`src/rtl/mem_stage_pkg.sv`:
```
// Shared types for the memory-access stage: handshake state and the MEM/WB record
// that the writeback stage consumes.
package mem_stage_pkg;

  localparam int PC_W   = 16;
  localparam int DATA_W = 32;

  typedef enum logic {
    IDLE = 1'b0,
    REQ  = 1'b1
  } state_t;

  typedef struct packed {
    logic [PC_W-1:0]   PC;
    logic [DATA_W-1:0] ALURes;
    logic [DATA_W-1:0] MemReadData;
    logic              MemRead;
    logic              Fault;
  } mem_wb_t;

endpackage

```
`src/rtl/mem_stage_if.sv`:
```
// Data-memory request/ack bus between the memory stage (master) and data memory (slave).
interface mem_stage_if
  import mem_stage_pkg::*;
#(
  parameter int ADDR_W = 16
);

  logic              dmem_req;
  logic              dmem_we;
  logic [ADDR_W-1:0] dmem_addr;
  logic [DATA_W-1:0] dmem_wdata;
  logic [DATA_W-1:0] dmem_rdata;
  logic              dmem_ack;

  modport master (
    output dmem_req, dmem_we, dmem_addr, dmem_wdata,
    input  dmem_rdata, dmem_ack
  );

  modport slave (
    input  dmem_req, dmem_we, dmem_addr, dmem_wdata,
    output dmem_rdata, dmem_ack
  );

endinterface

```
`src/rtl/mem_stage_dmem_req_fsm.sv`:
```
// Request/ack handshake engine: holds the access registers stable while in REQ.
// Optional abort on a missing ack is enabled with MEM_TIMEOUT_EN.
module dmem_req_fsm
  import mem_stage_pkg::*;
#(
  parameter int ADDR_W         = 16,
  parameter int TIMEOUT_CYCLES = 64
) (
  input  logic              clk,
  input  logic              rst,
  input  logic              start,
  input  logic              startWe,
  input  logic [ADDR_W-1:0] startAddr,
  input  logic [DATA_W-1:0] startWdata,
  mem_stage_if.master       bus,
  output logic              busy,
  output logic              done,
  output logic              timedOut
);

  state_t            stateReg;
  logic              weReg;
  logic [ADDR_W-1:0] addrReg;
  logic [DATA_W-1:0] wdataReg;
  logic              expire;

  // Request follows the state register, so an async reset drops it at once.
  assign bus.dmem_req   = (stateReg == REQ);
  assign bus.dmem_we    = weReg;
  assign bus.dmem_addr  = addrReg;
  assign bus.dmem_wdata = wdataReg;

  assign busy     = (stateReg == REQ);
  assign done     = (stateReg == REQ) && bus.dmem_ack;
  assign timedOut = expire;

`ifdef MEM_TIMEOUT_EN
  localparam int CNT_W = (TIMEOUT_CYCLES > 2) ? $clog2(TIMEOUT_CYCLES) : 1;
  logic [CNT_W-1:0] countReg;

  // An ack arriving in the expiry cycle still completes the access.
  assign expire = (stateReg == REQ) && !bus.dmem_ack &&
                  (countReg == CNT_W'(TIMEOUT_CYCLES - 1));
`else
  assign expire = 1'b0;
`endif

  always_ff @(posedge clk or posedge rst) begin
    if (rst) begin
      stateReg <= IDLE;
      weReg    <= 1'b0;
      addrReg  <= '0;
      wdataReg <= '0;
`ifdef MEM_TIMEOUT_EN
      countReg <= '0;
`endif
    end else begin
      case (stateReg)
        IDLE: begin
          if (start) begin
            stateReg <= REQ;
            weReg    <= startWe;
            addrReg  <= startAddr;
            wdataReg <= startWdata;
`ifdef MEM_TIMEOUT_EN
            countReg <= '0;
`endif
          end
        end
        REQ: begin
          if (bus.dmem_ack || expire) begin
            stateReg <= IDLE;
          end
`ifdef MEM_TIMEOUT_EN
          else begin
            countReg <= countReg + 1'b1;
          end
`endif
        end
        default: stateReg <= IDLE;
      endcase
    end
  end

endmodule

```
`src/rtl/mem_stage.sv`:
```
// Memory-access stage: latches execute results, runs loads/stores through dmem_req_fsm
// and presents the MEM/WB register. MEM_TIMEOUT_EN enables abort with MemFault.
module mem_stage
  import mem_stage_pkg::*;
#(
  parameter int ADDR_W         = 16,
  parameter int TIMEOUT_CYCLES = 64
) (
  input  logic              clk,
  input  logic              rst,
  input  logic [PC_W-1:0]   PC,
  input  logic [DATA_W-1:0] ALURes,
  input  logic [DATA_W-1:0] StoreData,
  input  logic              MemRead,
  input  logic              MemWrite,
  input  logic              ValidIn,
  output logic              Stall,
  mem_stage_if.master       dmem,
  output logic              ValidOut,
  output logic [PC_W-1:0]   PCOut,
  output logic [DATA_W-1:0] ALUResOut,
  output logic [DATA_W-1:0] MemReadDataOut,
  output logic              MemReadOut,
  output logic              MemFault
);

  logic busy;
  logic done;
  logic timedOut;
  logic accept;
  logic memOp;

  logic [PC_W-1:0]   pcReg;
  logic [DATA_W-1:0] aluResReg;
  logic              memReadReg;
  mem_wb_t           wbReg;
  logic              validReg;

  assign accept = ValidIn && !busy;
  assign memOp  = MemRead || MemWrite;
  assign Stall  = busy;

  dmem_req_fsm #(
    .ADDR_W         (ADDR_W),
    .TIMEOUT_CYCLES (TIMEOUT_CYCLES)
  ) u_fsm (
    .clk        (clk),
    .rst        (rst),
    .start      (accept && memOp),
    .startWe    (MemWrite),
    .startAddr  (ALURes[ADDR_W-1:0]),
    .startWdata (StoreData),
    .bus        (dmem),
    .busy       (busy),
    .done       (done),
    .timedOut   (timedOut)
  );

  always_ff @(posedge clk or posedge rst) begin
    if (rst) begin
      pcReg      <= '0;
      aluResReg  <= '0;
      memReadReg <= 1'b0;
      wbReg      <= '0;
      validReg   <= 1'b0;
    end else begin
      validReg <= 1'b0;
      if (accept && memOp) begin
        pcReg      <= PC;
        aluResReg  <= ALURes;
        // A combined read+write is carried out as a plain store.
        memReadReg <= MemRead && !MemWrite;
      end
      if (accept && !memOp) begin
        wbReg    <= '{PC: PC, ALURes: ALURes, MemReadData: '0, MemRead: 1'b0, Fault: 1'b0};
        validReg <= 1'b1;
      end else if (done) begin
        wbReg    <= '{PC: pcReg, ALURes: aluResReg,
                      MemReadData: memReadReg ? dmem.dmem_rdata : '0,
                      MemRead: memReadReg, Fault: 1'b0};
        validReg <= 1'b1;
      end else if (timedOut) begin
        wbReg    <= '{PC: pcReg, ALURes: aluResReg, MemReadData: '0, MemRead: 1'b0, Fault: 1'b1};
        validReg <= 1'b1;
      end
    end
  end

  assign ValidOut       = validReg;
  assign PCOut          = wbReg.PC;
  assign ALUResOut      = wbReg.ALURes;
  assign MemReadDataOut = wbReg.MemReadData;
  assign MemReadOut     = wbReg.MemRead;
  assign MemFault       = wbReg.Fault;

endmodule
```
`src/flat_wrapper.sv`:
```
// flat-port wrapper written by rule: the top's interface ports become plain ports
module mem_stage_flat import mem_stage_pkg::*;
#(
  parameter int ADDR_W         = 16,
  parameter int TIMEOUT_CYCLES = 64
)
  (clk, rst, PC, ALURes, StoreData, MemRead, MemWrite, ValidIn, Stall, ValidOut, PCOut, ALUResOut, MemReadDataOut, MemReadOut, MemFault, dmem_dmem_req, dmem_dmem_we, dmem_dmem_addr, dmem_dmem_wdata, dmem_dmem_rdata, dmem_dmem_ack);
  mem_stage_if #(.ADDR_W(ADDR_W)) dmem_i ();
  input  logic clk;
  input  logic rst;
  input  logic [PC_W-1:0] PC;
  input  logic [DATA_W-1:0] ALURes;
  input  logic [DATA_W-1:0] StoreData;
  input  logic MemRead;
  input  logic MemWrite;
  input  logic ValidIn;
  output logic Stall;
  output logic ValidOut;
  output logic [PC_W-1:0] PCOut;
  output logic [DATA_W-1:0] ALUResOut;
  output logic [DATA_W-1:0] MemReadDataOut;
  output logic MemReadOut;
  output logic MemFault;
  output wire logic [$bits(dmem_i.dmem_req)-1:0] dmem_dmem_req;
  output wire logic [$bits(dmem_i.dmem_we)-1:0] dmem_dmem_we;
  output wire logic [$bits(dmem_i.dmem_addr)-1:0] dmem_dmem_addr;
  output wire logic [$bits(dmem_i.dmem_wdata)-1:0] dmem_dmem_wdata;
  input wire logic [$bits(dmem_i.dmem_rdata)-1:0] dmem_dmem_rdata;
  input wire logic [$bits(dmem_i.dmem_ack)-1:0] dmem_dmem_ack;
  assign dmem_dmem_req = dmem_i.dmem_req;
  assign dmem_dmem_we = dmem_i.dmem_we;
  assign dmem_dmem_addr = dmem_i.dmem_addr;
  assign dmem_dmem_wdata = dmem_i.dmem_wdata;
  assign dmem_i.dmem_rdata = dmem_dmem_rdata;
  assign dmem_i.dmem_ack = dmem_dmem_ack;
  mem_stage #(.ADDR_W(ADDR_W), .TIMEOUT_CYCLES(TIMEOUT_CYCLES)) u_core (.clk(clk), .rst(rst), .PC(PC), .ALURes(ALURes), .StoreData(StoreData), .MemRead(MemRead), .MemWrite(MemWrite), .ValidIn(ValidIn), .Stall(Stall), .dmem(dmem_i), .ValidOut(ValidOut), .PCOut(PCOut), .ALUResOut(ALUResOut), .MemReadDataOut(MemReadDataOut), .MemReadOut(MemReadOut), .MemFault(MemFault));
endmodule
```
`config.mk`:
```
export PLATFORM = asap7
export DESIGN_NAME = mem_stage_flat
export DESIGN_NICKNAME = d
export VERILOG_FILES = /design/src/rtl/mem_stage_pkg.sv /design/src/rtl/mem_stage_if.sv /design/src/rtl/mem_stage_dmem_req_fsm.sv /design/src/rtl/mem_stage.sv /design/src/flat_wrapper.sv
export SDC_FILE = /design/constraint.sdc
export NUM_CORES = 1
export LEC_CHECK = 0
export ABC_CLOCK_PERIOD_IN_PS = 1136
export CAP_MARGIN = 20
export CORE_ASPECT_RATIO = 1.2
export CORE_MARGIN = 2.5
export CORE_UTILIZATION = 45
export CORNER = WC
export DETAILED_ROUTE_END_ITERATION = 16
export DONT_BUFFER_PORTS = 1
export GPL_TIMING_DRIVEN = 1
export PLACE_DENSITY = 0.7
export SLEW_MARGIN = 10
export SYNTH_ARGS = -nofsm -noshare
export SYNTH_HDL_FRONTEND = slang
export SYNTH_SLANG_ARGS = --single-unit
export TNS_END_PERCENT = 1
```
`constraint.sdc`:
```
# times in ps, capacitances in fF
create_clock -name clk -period 1136 [get_ports clk]
set_input_delay 56.8 -clock clk [delete_from_list [all_inputs] [get_ports clk]]
set_output_delay 56.8 -clock clk [all_outputs]
set_load 0.5 [all_outputs]
```
# After elaboration in Yosys (flattened, before gate mapping)
# Index checks and enable logic that the tools add are counted.
[classes]
n_mux = 8
bitwise = 1
n_reduce_logical = 11
[ops]
columns = ["cell", "count"]
rows = [
  ["$mux W82", 2],
  ["$mux W32", 1],
  ["$logic_and A1 B1 Y1", 5],
  ["$mux W1", 4],
  ["$logic_not A1 Y1", 3],
  ["$pmux W1 S2", 1],
  ["$reduce_and A2 Y1", 1],
  ["$reduce_bool A2 Y1", 1],
  ["$logic_or A1 B1 Y1", 1],
  ["$not A1 Y1", 1],
]
[word_totals]
out_inout_bits = 134
elab_cells = 33
register_bits = 182
in_bits = 118

# Depth between registers and ports, before layout
# Gate-level depths: netlist of run 1.
[logic_depth]
word_depth = 5
mapped_depth = 5
mapped_depth_nobuf = 3

# Cells and area by module
# Synthesis of run 1 repeated with hierarchy kept, for this count alone.
[hier_totals]
hier_cells = 991
hier_area_um2 = 136.250
[by_module_without_submodules]
columns = ["module", "n_inst", "area_each_um2", "cells_per_inst"]
rows = [
  ["mem_stage", 1, 104.262, 775],
  ["dmem_req_fsm", 1, 31.989, 216],
]

# Worst setup path before layout of run 1
# Ideal clock, no wire load.
[synth_timing]
kind = "register -> register"
start = "register u_core.u_fsm.stateReg, in the netlist u_core.u_fsm.bus.dmem_req"
end = "register u_core.wbReg (netlist bit u_core.MemReadDataOut[0])"
t_arrival_ps = 315.2
synth_period_minus_slack_ps = 348.5
path_stages_with_launch = 6
n_path_buf = 2
t_required_ps = 1102.7
setup_slack_ps = 787.5
path_cell_list = "DFFASRHQNx1 INVx2 AND3x1 BUFx3 AO32x1 BUFx2"
[synth_between]
elab_chain_len = 4
[synth_lines]
columns = ["item", "line", "rtl"]
rows = [
  ["start, declared", "mem_stage_dmem_req_fsm.sv:21", "state_t stateReg;"],
  ["start signal, assigned", "mem_stage_dmem_req_fsm.sv:50", "stateReg <= IDLE;"],
  ["start signal, assigned", "mem_stage_dmem_req_fsm.sv:61", "stateReg <= REQ;"],
  ["start signal, assigned", "mem_stage_dmem_req_fsm.sv:72", "stateReg <= IDLE;"],
  ["$logic_not A1 Y1", "mem_stage.sv:39", "assign accept = ValidIn && !busy;"],
  ["$logic_and A1 B1 Y1", "mem_stage.sv:39", ""],
  ["$logic_and A1 B1 Y1", "mem_stage.sv:74", "if (accept && !memOp) begin"],
  ["$mux W82 or $reduce_bool A2 Y1 (tied branches)", "n/a", ""],
  ["end signal, assigned", "mem_stage.sv:75", "wbReg <= '{PC: PC, ALURes: ALURes, MemReadData: '0, MemRead: 1'b0, Fault: 1'b0};"],
  ["end signal, assigned", "mem_stage.sv:78", "wbReg <= '{PC: pcReg, ALURes: aluResReg,"],
  ["end signal, assigned", "mem_stage.sv:83", "wbReg <= '{PC: pcReg, ALURes: aluResReg, MemReadData: '0, MemRead: 1'b0, Fault: 1'b1};"],
  ["end, declared", "mem_stage.sv:36", "mem_wb_t wbReg;"],
]
# Several ways; a longest one is shown, not always the timed one.
# A chain may end at the register's enable or synchronous reset.

# Final worst setup path of run 1
[layout_timing]
start = "register u_core.u_fsm.stateReg, in the netlist u_core.u_fsm.bus.dmem_req"
end = "register u_core.u_fsm.wdataReg[6], in the netlist u_core.u_fsm.bus.dmem_wdata[6]"
[layout_between]
elab_chain_len = 4
[layout_lines]
columns = ["item", "line", "rtl"]
rows = [
  ["$logic_not A1 Y1", "mem_stage.sv:39", ""],
  ["$logic_and A1 B1 Y1", "mem_stage.sv:39", ""],
  ["$logic_and A1 B1 Y1", "mem_stage.sv:49", ".start (accept && memOp),"],
  ["$reduce_and A2 Y1 (no line) (*)", "n/a", ""],
  ["end signal, assigned", "mem_stage_dmem_req_fsm.sv:64", "wdataReg <= startWdata;"],
  ["end, declared", "mem_stage_dmem_req_fsm.sv:24", "logic [DATA_W-1:0] wdataReg;"],
]
# Every way passes the cells marked *; elsewhere a longest branch is shown, timed or not.

==> results of run 1 <==
==> worst max-delay path by stage <==
stage	endpoint	slack, ps	cells past startpoint
finish	u_core.u_fsm.bus.dmem_wdata[6]	502	5
global placement	u_core.aluResReg[3]	558	4
detailed placement	u_core.u_fsm.bus.dmem_wdata[17]	556	4
global route	u_core.u_fsm.bus.dmem_wdata[6]	487	5
floorplan	u_core.ALUResOut[0]	287	1
CTS	u_core.u_fsm.bus.dmem_wdata[10]	525	5
==> layer usage <==
metal,wire (um),vias to the layer above
M4,529,173
M3,1581,839
M7,0,-
M5,223,0
M6,0,0
M2,904,4715
M1,-,3098
==> timing repair <==
action,4_1_cts,5_1_grt
hold buffers,195,155
endpoints found under the setup margin,0,0
endpoints found under the hold margin,225,223
==> kinds of logic after synthesis <==
| kind of cell | after synthesis | share of synthesized area |
|---|---|---|
| other cells | 2 | 0.0007925 |
| compound gates | 215 | 0.2234 |
| simple gates | 86 | 0.06921 |
| buf+inv | 269 | 0.1400 |
| flops | 165 | 0.5666 |
==> area by class of cell <==
class	count	area [um2]	area share
timing repair buffer	361	26.58	0.1838
sequential	165	62.55	0.4325
tap	124	3.616	0.02500
multi-input combinational	301	32.29	0.2233
inverter	167	7.363	0.05091
clock buffer	22	4.097	0.02833
clock inverter	10	0.8602	0.005948
tie	166	7.261	0.05021
==> critical path, stage by stage (launching register included) <==
cell and delay [ps]:
DFFASRHQNx1 120, AND2x4 89, OAI21x1 97, BUFx3 149
OA21x2 75, BUFx2 29
==> report_power, final <==
group / internal, mW / leakage [nW] / switching, mW / total (mW)
clock: 0.0613 / 97.0 / 0.0513 / 0.113
combinational: 0.0786 / 841 / 0.0659 / 0.145
sequential: 0.168 / 404 / 0.0102 / 0.178
total: 0.308 / 1340 / 0.127 / 0.436
==> cell usage after synthesis <==
library cell  instances
INVx1               166
DFFASRHQNx1         165
BUFx2                82
OA21x2               80
OR2x2                80
AO21x2               49
AO33x2               48
AO32x1               33
BUFx3                13
BUFx6f                7
NAND2x1               3
AOI22x1               2
OAI21x1               2
AND2x4                1
AND3x1                1
INVx2                 1
NOR2x2                1
OA211x2               1
TIEHIx1               1
TIELOx1               1
==> per-stage QoR <==
| stage | hold WS (ps) | worst slack [ps] | instance area [um2] | utilization |
|---|---|---|---|---|
| 2_1_floorplan | 49.44 | 287.4 | 117.6 | - |
| 5_1_grt | 1.774 | 486.7 | 144.6 | 0.6060 |
| 6_report | 11.78 | 502.1 | 144.6 | 0.6060 |
| 3_5_place_dp | 51.84 | 556.0 | 113.8 | 0.4769 |
| 4_1_cts | -64.96 | 525.1 | 133.0 | 0.5572 |
| 3_3_place_gp | 51.82 | 557.9 | 113.8 | 0.4769 |
==> registers in the layout (all words and copies together), names as in the netlist <==
signal / flops
u_core.u_fsm.bus.dmem_wdata: 32
u_core.u_fsm.bus.dmem_req: 1
u_core.ALUResOut: 32
u_core.memReadReg: 1
u_core.ValidOut: 1
u_core.MemReadDataOut: 32
u_core.PCOut: 16
u_core.MemReadOut: 1
u_core.u_fsm.bus.dmem_we: 1
u_core.pcReg: 16
u_core.aluResReg: 32
==> out/summary.txt, run 1 <==
Status -> finished clean
Worst setup path class -> flip-flop to flip-flop
Worst-margin pin slew -> 264.8 ps
Die area -> 427.5 um2
Routed wire length per instance -> 2.460 um
Synth area leaders -> DFFASRHQNx1 (57%), OA21x2 (7.4%), INVx1 (6.6%)
Post-synth top area share -> 0.5666
Htree depth -> 4
DR vias/cell -> 6.706
Die width -> 19.30 um
Final GP Congestion -> 0.5406
Critical path origin -> u_core.u_fsm.bus.dmem_req
Hold path cells -> 4
RSZ-0062 raised after global routing -> false
Largest net degree at the start of global routing -> 68
Unique cell type count in the Yosys netlist -> 20
Router iterations before antenna repair -> 4
Nets -> 1297
Clock Skew -> 8.713 ps
Data arrival, critical path -> 726 ps
Global-route wire length before repair -> 4228 um
Finished Layout Cells -> 1316
Clock latency on the worst-skew pair -> 126 ps
Fin. max-slew vios -> 0
PortBufs -> 0
Hold Violations, Final -> 0
Static Leak -> 1342 nW
Clock tree from TritonCTS -> done
# diodes -> 0
TritonCTS buffer count -> 17
Total number of yosys warnings -> 1
Clock Path Buffers -> 2
Post-CTS setup buffer count -> 0
Worst hold endpoint -> u_core.MemReadDataOut[10]
Die Ht -> 22.16 um
Tmin final -> 633.9 ps
Setup TNS Final -> 0 ps
I/O Pins -> 252
Leading cell type in the layout, fill and taps excluded -> BUFx2
Reg2reg end -> u_core.u_fsm.bus.dmem_wdata[6]
FMAX -> 1578 MHz
Peak supply drop -> 1.304 mV
M3 Use GR -> 0.1523
Depth of the most critical reg-to-reg path -> 5
Hold Path Class -> primary input to flip-flop
Setup crit end kind -> flip-flop
Seq/Total Area, Yosys -> 0.5666
Root buf cell -> BUFx4
M2 Use GR -> 0.1583
GR Util All Layers -> 0.07990
DRC Markers -> 0
Most Crowded Layer GR -> M2
Synth Register Bits -> 165
Total Power -> 436.3 uW
GRT overflow -> 0
Cell Area, Synth -> 110.4 um2
Syn avg cell area -> 0.1498 um2
# clock sinks -> 165
Share of layout cells above drive strength 1 -> 0.5495
CTS resizes -> 0
FP Rows -> 62
Most frequent cells in the layout -> BUFx2 (357), INVx1 (165), DFFASRHQNx1 (165), TIEHIx1 (165)
Synthesized instance count -> 737
DR iter-0 viols -> 366
Vias in the first global route -> 7105
Synth-to-Final Area Change -> 31.01%
Final setup viols -> 0
Clk slew on worst S/H paths -> 24 ps
Req. time, crit path -> 1229 ps
Via count -> 8825
Post-Place Cells -> 932
GR Util M4 -> 0.04751
ANT nets after route -> 0
Critical path startpoint category -> flip-flop
Worst Hold Launch -> dmem_dmem_rdata[10]
PwrDens -> 3017 nW/um2
Max Cap Viol -> 0
Initial Util -> 0.4625
Slew Limit Headroom -> 0.1724
Ratio of final minimum period to clock period -> 0.5580
Final wirelength -> 3238 um
Yosys top cell by area -> DFFASRHQNx1
RR Startpoint -> u_core.u_fsm.bus.dmem_req
Placeable Area -> 238.6 um2
Critical path peak fanout -> 61
# fillers -> 1042
Worst R2R Setup Slack -> 502 ps
Dpl hpwl -> 1996 um
(Power assumes the default switching activity.)
==> inputs of run 2 (changes only) <==
--- a/config.mk
+++ b/config.mk
@@ -5,7 +5,8 @@
 export SDC_FILE = /design/constraint.sdc
 export NUM_CORES = 1
 export LEC_CHECK = 0
-export ABC_CLOCK_PERIOD_IN_PS = 1136
+export ABC_AREA = 1
+export ABC_CLOCK_PERIOD_IN_PS = 660
 export CAP_MARGIN = 20
 export CORE_ASPECT_RATIO = 1.2
 export CORE_MARGIN = 2.5
==> constraint.sdc (replaced) <==
# times in ps, capacitances in fF
create_clock -name clk -period 660 [get_ports clk]
set_input_delay 33 -clock clk [delete_from_list [all_inputs] [get_ports clk]]
set_output_delay 33 -clock clk [all_outputs]
set_load 0.5 [all_outputs]
==> run 2 against run 1 <==
Against the previous run:
- the flow now finishes with violations (negative hold slack)
- cell count up 18%
- hold slack lost 65 ps
- area after synthesis increased by 8.7%
- worst setup slack lost 350 ps
- first-iteration DRC count shrank 26%
- critical path depth increased by 1
- sequential share of layout area fell by 5.8 points
- sequential power is 76% higher
- routed wire length rose by 1.8%
- global-route usage fell by 0.29 points
- register-to-register slack worse by 350 ps
- critical path type unchanged
==> out/summary.txt, run 2 <==
Status -> finished with violations
Failing checks -> negative hold slack
Worst setup path class -> flip-flop to flip-flop
Final wirelength -> 3296 um (+1.8%)
Most common cell in the netlist -> NAND2x1
Hold Path Class -> primary input to flip-flop
Clk slew on worst S/H paths -> 23 ps (about the same)
Critical path startpoint category -> flip-flop
Htree depth -> 4 (unchanged)
Synth Register Bits -> 165 (unchanged)
# clock sinks -> 165 (unchanged)
Critical path peak fanout -> 17 (-72%)
Data arrival, critical path -> 601 ps (-125 ps)
Syn avg cell area -> 0.1500 um2 (+0.13%)
Peak supply drop -> 1.672 mV (+28%)
M3 Use GR -> 0.1389 (-0.01337)
Worst-margin pin slew -> 269.3 ps (+4.439 ps)
Share of layout cells above drive strength 1 -> 0.3721 (-0.1774)
Setup crit end kind -> flip-flop
Xor/xnor share of the synthesized area -> 0 (unchanged)
Die Ht -> 22.89 um (+3.3%)
Logic gate share of total power -> 0.318 (-0.015)
Post-CTS setup buffer count -> 0 (unchanged)
Top cells by count, synth -> NAND2x1 (211), DFFASRHQNx1 (165), INVx1 (137)
Nets -> 1532 (+18%)
Slew Limit Headroom -> 0.1585 (-0.01387)
Total Power -> 748.1 uW (+71%)
Routed wire length per instance -> 2.117 um (-14%)
Largest net degree at the start of global routing -> 84 (+24%)
Main combinational cell family by area after synthesis -> simple AND/OR/NAND/NOR gates
M2 Use GR -> 0.1509 (-0.007344)
TritonCTS buffer count -> 17 (unchanged)
Post-synthesis simple-gate area fraction -> 0.2231 (+0.1539)
Placed Instance Area -> 127.1 um2 (+12%)
Cell Area, Synth -> 120.0 um2 (+8.7%)
Via count -> 9361 (+6.1%)
Hold-fix buffer count after cts -> 218 (+12%)
DR iter-0 viols -> 272 (-26%)
Synth area leaders -> DFFASRHQNx1 (52%), NAND2x1 (15%), OAI21x1 (11%)
Switching Fraction -> 0.3442 (+0.05221)
P_int -> 489.0 uW (+59%)
Ratio of final minimum period to clock period -> 0.7726 (+0.2146)
# diodes -> 0 (unchanged)
DRC Markers -> 0 (unchanged)
Clock Path Buffers -> 2 (unchanged)
Yosys top cell by area -> DFFASRHQNx1
Clock Skew -> 9.179 ps (+0.4656 ps)
Total number of yosys warnings -> 1 (unchanged)
Setup TNS Final -> 0 ps (unchanged)
ANT nets after route -> 0 (unchanged)
PwrDens -> 4475 nW/um2 (+48%)
Hold Violations, Final -> 214 (+214)
Fin Hold WS -> -53.23 ps (-65.01 ps)
Router iterations before antenna repair -> 4 (unchanged)
Top FF cell, synth -> DFFASRHQNx1
Synth-to-Final Area Change -> 39.32%
Unique cell type count in the Yosys netlist -> 17 (-15%)
Finished Cell Area -> 167.2 um2 (+16%)
DR vias/cell -> 6.012 (-10%)
Synth async-reset ratio -> 1.000 (unchanged)
Static Leak -> 1596 nW (+19%)
Clock latency on the worst-skew pair -> 127 ps (about the same)
Die width -> 19.91 um (+3.2%)
GR Util M4 -> 0.06319 (+0.01569)
GR Util All Layers -> 0.07701 (-0.002887)
I/O Pins -> 252 (unchanged)
Adder-cell area share of the yosys netlist -> 0 (unchanged)
Placeable Area -> 260.6 um2 (+9.2%)
Final GP Congestion -> 0.5321 (-1.6%)
Dpl hpwl -> 2068 um (+3.6%)
Final setup viols -> 0 (unchanged)
Die area -> 455.5 um2 (+6.5%)
Switching pwr -> 257.5 uW (+100%)
Tmin final -> 509.9 ps (-124.0 ps)
Req. time, crit path -> 751 ps (-477 ps)
Seq/Total Area, Yosys -> 0.5213 (-0.04531)
Global-route wire length before repair -> 4406 um (+4.2%)
FP Rows -> 65 (+4.8%)
Clock power frac -> 0.264 (+0.006)
Clock tree from TritonCTS -> done
Synthesized instance count -> 800 (+8.5%)
Leading cell type in the layout, fill and taps excluded -> BUFx2
Vias in the first global route -> 7547 (+6.2%)
Most frequent cells in the layout -> BUFx2 (485), NAND2x1 (211), DFFASRHQNx1 (165), TIEHIx1 (165), INVx1 (136)
PortBufs -> 0 (unchanged)
Core Util, Final -> 0.6414 (+0.03540)
GRT overflow -> 0 (unchanged)
Sequential share of power -> 0.419 (+0.010)
Most Crowded Layer GR -> M2
Max Cap Viol -> 0 (unchanged)
Area fraction in compound gates after synthesis -> 0.1599 (-0.06343)
Root buf cell -> BUFx4
Initial Util -> 0.4604 (-0.002186)
Post-Place Cells -> 1045 (+12%)
RSZ-0062 raised after global routing -> false
Finished Layout Cells -> 1557 (+18%)
FMAX -> 1961 MHz (+24%)
Post-synth top area share -> 0.5213 (-0.04531)
# fillers -> 1172 (+12%)
Fin. max-slew vios -> 0 (unchanged)
## run 2: stage by stage
stage,hold slack (ps),setup slack (ps)
floorplan,41.74,245.3
global placement,42.82,187.6
detailed placement,43.51,178.0
CTS,-93.44,150.7
global route,-60.55,126.5
finish,-53.23,150.1
## run 2: worst paths after layout
path | from | endpoint | slack, ps | cells past startpoint
hold / removal | PC[7] | u_core.pcReg[7] | -53 | 3
min in group asynchronous | rst | u_core.aluResReg[12] | -38 | 3
setup / recovery | u_core.u_fsm.bus.dmem_req | u_core.PCOut[12] | 150 | 6
hold reg to reg | u_core.MemReadOut | u_core.MemReadOut | 86 | 1
setup reg to reg | u_core.u_fsm.bus.dmem_req | u_core.PCOut[12] | 150 | 6
max in group asynchronous | rst | u_core.pcReg[0] | 601 | 3
## run 2: kinds of logic after synthesis
logic type | Yosys count
compound gates | 165
flops | 165
buf+inv | 202
simple gates | 266
other cells | 2
## run 2: power by group through the flow
stage,Clock (mW),Combinational [mW],Sequential [mW]
after floorplan,0,0.140,0.312
after global placement,0,0.155,0.315
after detailed placement,0,0.157,0.316
after CTS,0.199,0.196,0.312
after global routing,0.207,0.254,0.316
final,0.197,0.238,0.313
## run 2: routing by layer
metal,wire [um],up-vias,share of wire
M7,0,-,0
M6,0,0,0
M5,126,0,0.038
M4,552,109,0.17
M3,1587,696,0.48
M2,1029,5073,0.31
M1,-,3483,-
## run 2: critical path: stages (launching register included)
cell         delay, ps
DFFASRHQNx1        120
AND2x2              58
AOI21x1             87
BUFx2              120
NAND2x1             33
NAND2x1             22
BUFx2               28
## run 2: cell type report
class                           count  area, um2  area share
Multi-Input combinational cell    431      45.96      0.2749
Clock inverter                      9     0.8311    0.004972
Clock buffer                       23      4.170     0.02495
Timing Repair Buffer              494      36.39      0.2177
Inverter                          139      6.211     0.03716
Tap cell                          130      3.791     0.02268
Sequential cell                   165      62.55      0.3742
Tie cell                          166      7.261     0.04344
==> inputs of run 3 (changes only) <==
--- a/config.mk
+++ b/config.mk
@@ -6,7 +6,7 @@
 export NUM_CORES = 1
 export LEC_CHECK = 0
 export ABC_AREA = 1
-export ABC_CLOCK_PERIOD_IN_PS = 660
+export ABC_CLOCK_PERIOD_IN_PS = 520
 export CAP_MARGIN = 20
 export CORE_ASPECT_RATIO = 1.2
 export CORE_MARGIN = 2.5
==> constraint.sdc (replaced) <==
# times in ps, capacitances in fF
create_clock -name clk -period 520 [get_ports clk]
set_input_delay 26 -clock clk [delete_from_list [all_inputs] [get_ports clk]]
set_output_delay 26 -clock clk [all_outputs]
set_load 0.5 [all_outputs]
==> run 3 against run 2 <==
Against the previous run:
- the flow still finishes with violations (negative hold slack)
- critical path depth rose by 1
- maximum frequency rose by 3.1%
- clock power rose by 23%
- non-clock buffer count fell by 5
- via count fell by 1.8%
- total power rose by 25%
- routed wire length fell by 2.3%
- first-iteration DRC count fell by 33%
- critical path type unchanged
- critical endpoint is now u_core.u_fsm.bus.dmem_wdata[24]
- highest routed layer unchanged
==> out/summary.txt, run 3 (synthesized netlist as in run 2, its figures left out) <==
Final GP Congestion -> 0.5343 (+0.41%)
Static Leak -> 1594 nW (-0.17%)
Fin Hold WS -> -61.59 ps (-8.360 ps)
Tmin final -> 494.7 ps (-15.22 ps)
Reg2reg end -> u_core.u_fsm.bus.dmem_wdata[24]
Max Cap Viol -> 0 (unchanged)
Routed wire length per instance -> 2.074 um (-2.0%)
FMAX -> 2021 MHz (+3.1%)
Hold-fix buffer count after cts -> 216 (-0.92%)
Largest net degree at the start of global routing -> 89 (+6.0%)
DRC Markers -> 0 (unchanged)
Dpl hpwl -> 2032 um (-1.7%)
Worst setup path class -> flip-flop to flip-flop
GRT overflow -> 0 (unchanged)
FP Rows -> 65 (unchanged)
GR Util All Layers -> 0.07597 (-0.001048)
Most frequent cells in the layout -> BUFx2 (479), NAND2x1 (211), DFFASRHQNx1 (165), TIEHIx1 (165), INVx1 (136)
Global-route wire length before repair -> 4357 um (-1.1%)
Die area -> 455.5 um2 (unchanged)
Nets -> 1527 (-0.33%)
Die Ht -> 22.89 um (unchanged)
I/O Pins -> 252 (unchanged)
Data arrival, critical path -> 588 ps (-13 ps)
Worst Hold Launch -> PC[8]
Final setup viols -> 0 (unchanged)
Die width -> 19.91 um (unchanged)
Router iterations before antenna repair -> 4 (unchanged)
Req. time, crit path -> 613 ps (-138 ps)
DR iter-0 viols -> 183 (-33%)
Htree depth -> 4 (unchanged)
Critical path peak fanout -> 86 (+69)
Clock Skew -> 9.732 ps (+0.5529 ps)
Share of layout cells above drive strength 1 -> 0.3699 (-0.002208)
TritonCTS buffer count -> 17 (unchanged)
Via count -> 9191 (-1.8%)
Peak supply drop -> 2.371 mV (+42%)
Clock Path Buffers -> 2 (unchanged)
Setup crit end kind -> flip-flop
RSZ-0062 raised after global routing -> false
Hold Path Class -> primary input to flip-flop
# diodes -> 0 (unchanged)
Final wirelength -> 3219 um (-2.3%)
Synth-to-Final Area Change -> 39.08%
PortBufs -> 0 (unchanged)
Placeable Area -> 260.6 um2 (unchanged)
RR Startpoint -> u_core.u_fsm.bus.dmem_req
CTS resizes -> 0
Vias in the first global route -> 7648 (+1.3%)
Root buf cell -> BUFx4
Clock tree from TritonCTS -> done
PwrDens -> 5609 nW/um2 (+25%)
Slew Limit Headroom -> 0.1707 (+0.01224)
Critical path startpoint category -> flip-flop
ANT nets after route -> 0 (unchanged)
Depth of the most critical reg-to-reg path -> 7 (+1)
Failing checks -> negative hold slack
Clock latency on the worst-skew pair -> 127 ps (about the same)
DR vias/cell -> 5.922 (-1.5%)
Fin. max-slew vios -> 0 (unchanged)
Status -> finished with violations
Initial Util -> 0.4604 (unchanged)
# clock sinks -> 165 (unchanged)
Worst R2R Setup Slack -> 25 ps (-125 ps)
Post-CTS setup buffer count -> 0 (unchanged)
Ratio of final minimum period to clock period -> 0.9513 (+0.1787)
Clk slew on worst S/H paths -> 24 ps (about the same)
Leading cell type in the layout, fill and taps excluded -> BUFx2
Hold path cells -> 3 (unchanged)
Hold Violations, Final -> 76 (-64%)
Worst hold endpoint -> u_core.pcReg[8]
Setup TNS Final -> 0 ps (unchanged)
Worst-margin pin slew -> 265.4 ps (-3.917 ps)
-- run 3: changes by cell type in the layout (fill, tap and decap cells not counted), sizes merged --
cell | before | now
BUF | 517 | 511
INV | 148 | 149
-- run 3: report_power, final --
group	internal [mW]	switching [mW]	leakage, nW
clock network	0.129	0.114	94.4
logic	0.136	0.160	1130
registers	0.347	0.0493	372
total	0.612	0.322	1590
-- run 3: worst max path at each step --
stage	from	to	slack (ps)	depth (start not counted)
after floorplan	rst	u_core.ALUResOut[0]	112	1
after global placement	u_core.u_fsm.bus.dmem_req	u_core.ALUResOut[22]	115	5
after detailed placement	u_core.u_fsm.bus.dmem_req	u_core.u_fsm.bus.dmem_wdata[4]	111	5
after CTS	u_core.u_fsm.bus.dmem_req	u_core.u_fsm.bus.dmem_wdata[5]	56	7
after global routing	u_core.u_fsm.bus.dmem_req	u_core.u_fsm.bus.dmem_wdata[2]	19	7
final	u_core.u_fsm.bus.dmem_req	u_core.u_fsm.bus.dmem_wdata[24]	25	7
-- run 3: critical path, cell delays in order (launching register included) --
cell	delay (ps)
DFFASRHQNx1	110
NAND2x1	32
NOR2x1	40
BUFx6f	108
NAND2x1	40
BUFx2	45
OAI21x1	12
BUFx2	37
-- run 3: per-stage QoR --
stage / area, um2 / cells / setup slack [ps] / power [mW] / util
4_1_cts: 147.8 / 1292 / 55.59 / 0.8904 / 0.5672
2_1_floorplan: 127.2 / 964 / 112.3 / 0.5733 / -
6_report: 166.9 / 1552 / 25.31 / 0.9360 / 0.6403
3_3_place_gp: 127.2 / 1044 / 114.9 / 0.5961 / 0.4881
3_5_place_dp: 127.2 / 1044 / 111.5 / 0.5998 / 0.4881
5_1_grt: 166.9 / 1552 / 18.85 / 0.9734 / 0.6403
-- run 3: metal layers --
metal	share of wire	routed length (um)	global-route usage
M2	0.31	997	0.1479
M3	0.48	1549	0.1419
M4	0.17	540	0.05948
M5	0.041	131	0.02678
M6	0	0	0
M7	0	0	0
-- run 3: area by class of cell --
type	count	area, um2
well taps	130	3.791
fillers	1092	93.75
tie cells	166	7.261
clock inverters	10	0.8894
flip-flops and latches	165	62.55
clock buffers	22	3.966
multi-input cells	431	45.96
repair buffers	489	36.25
inverters	139	6.211
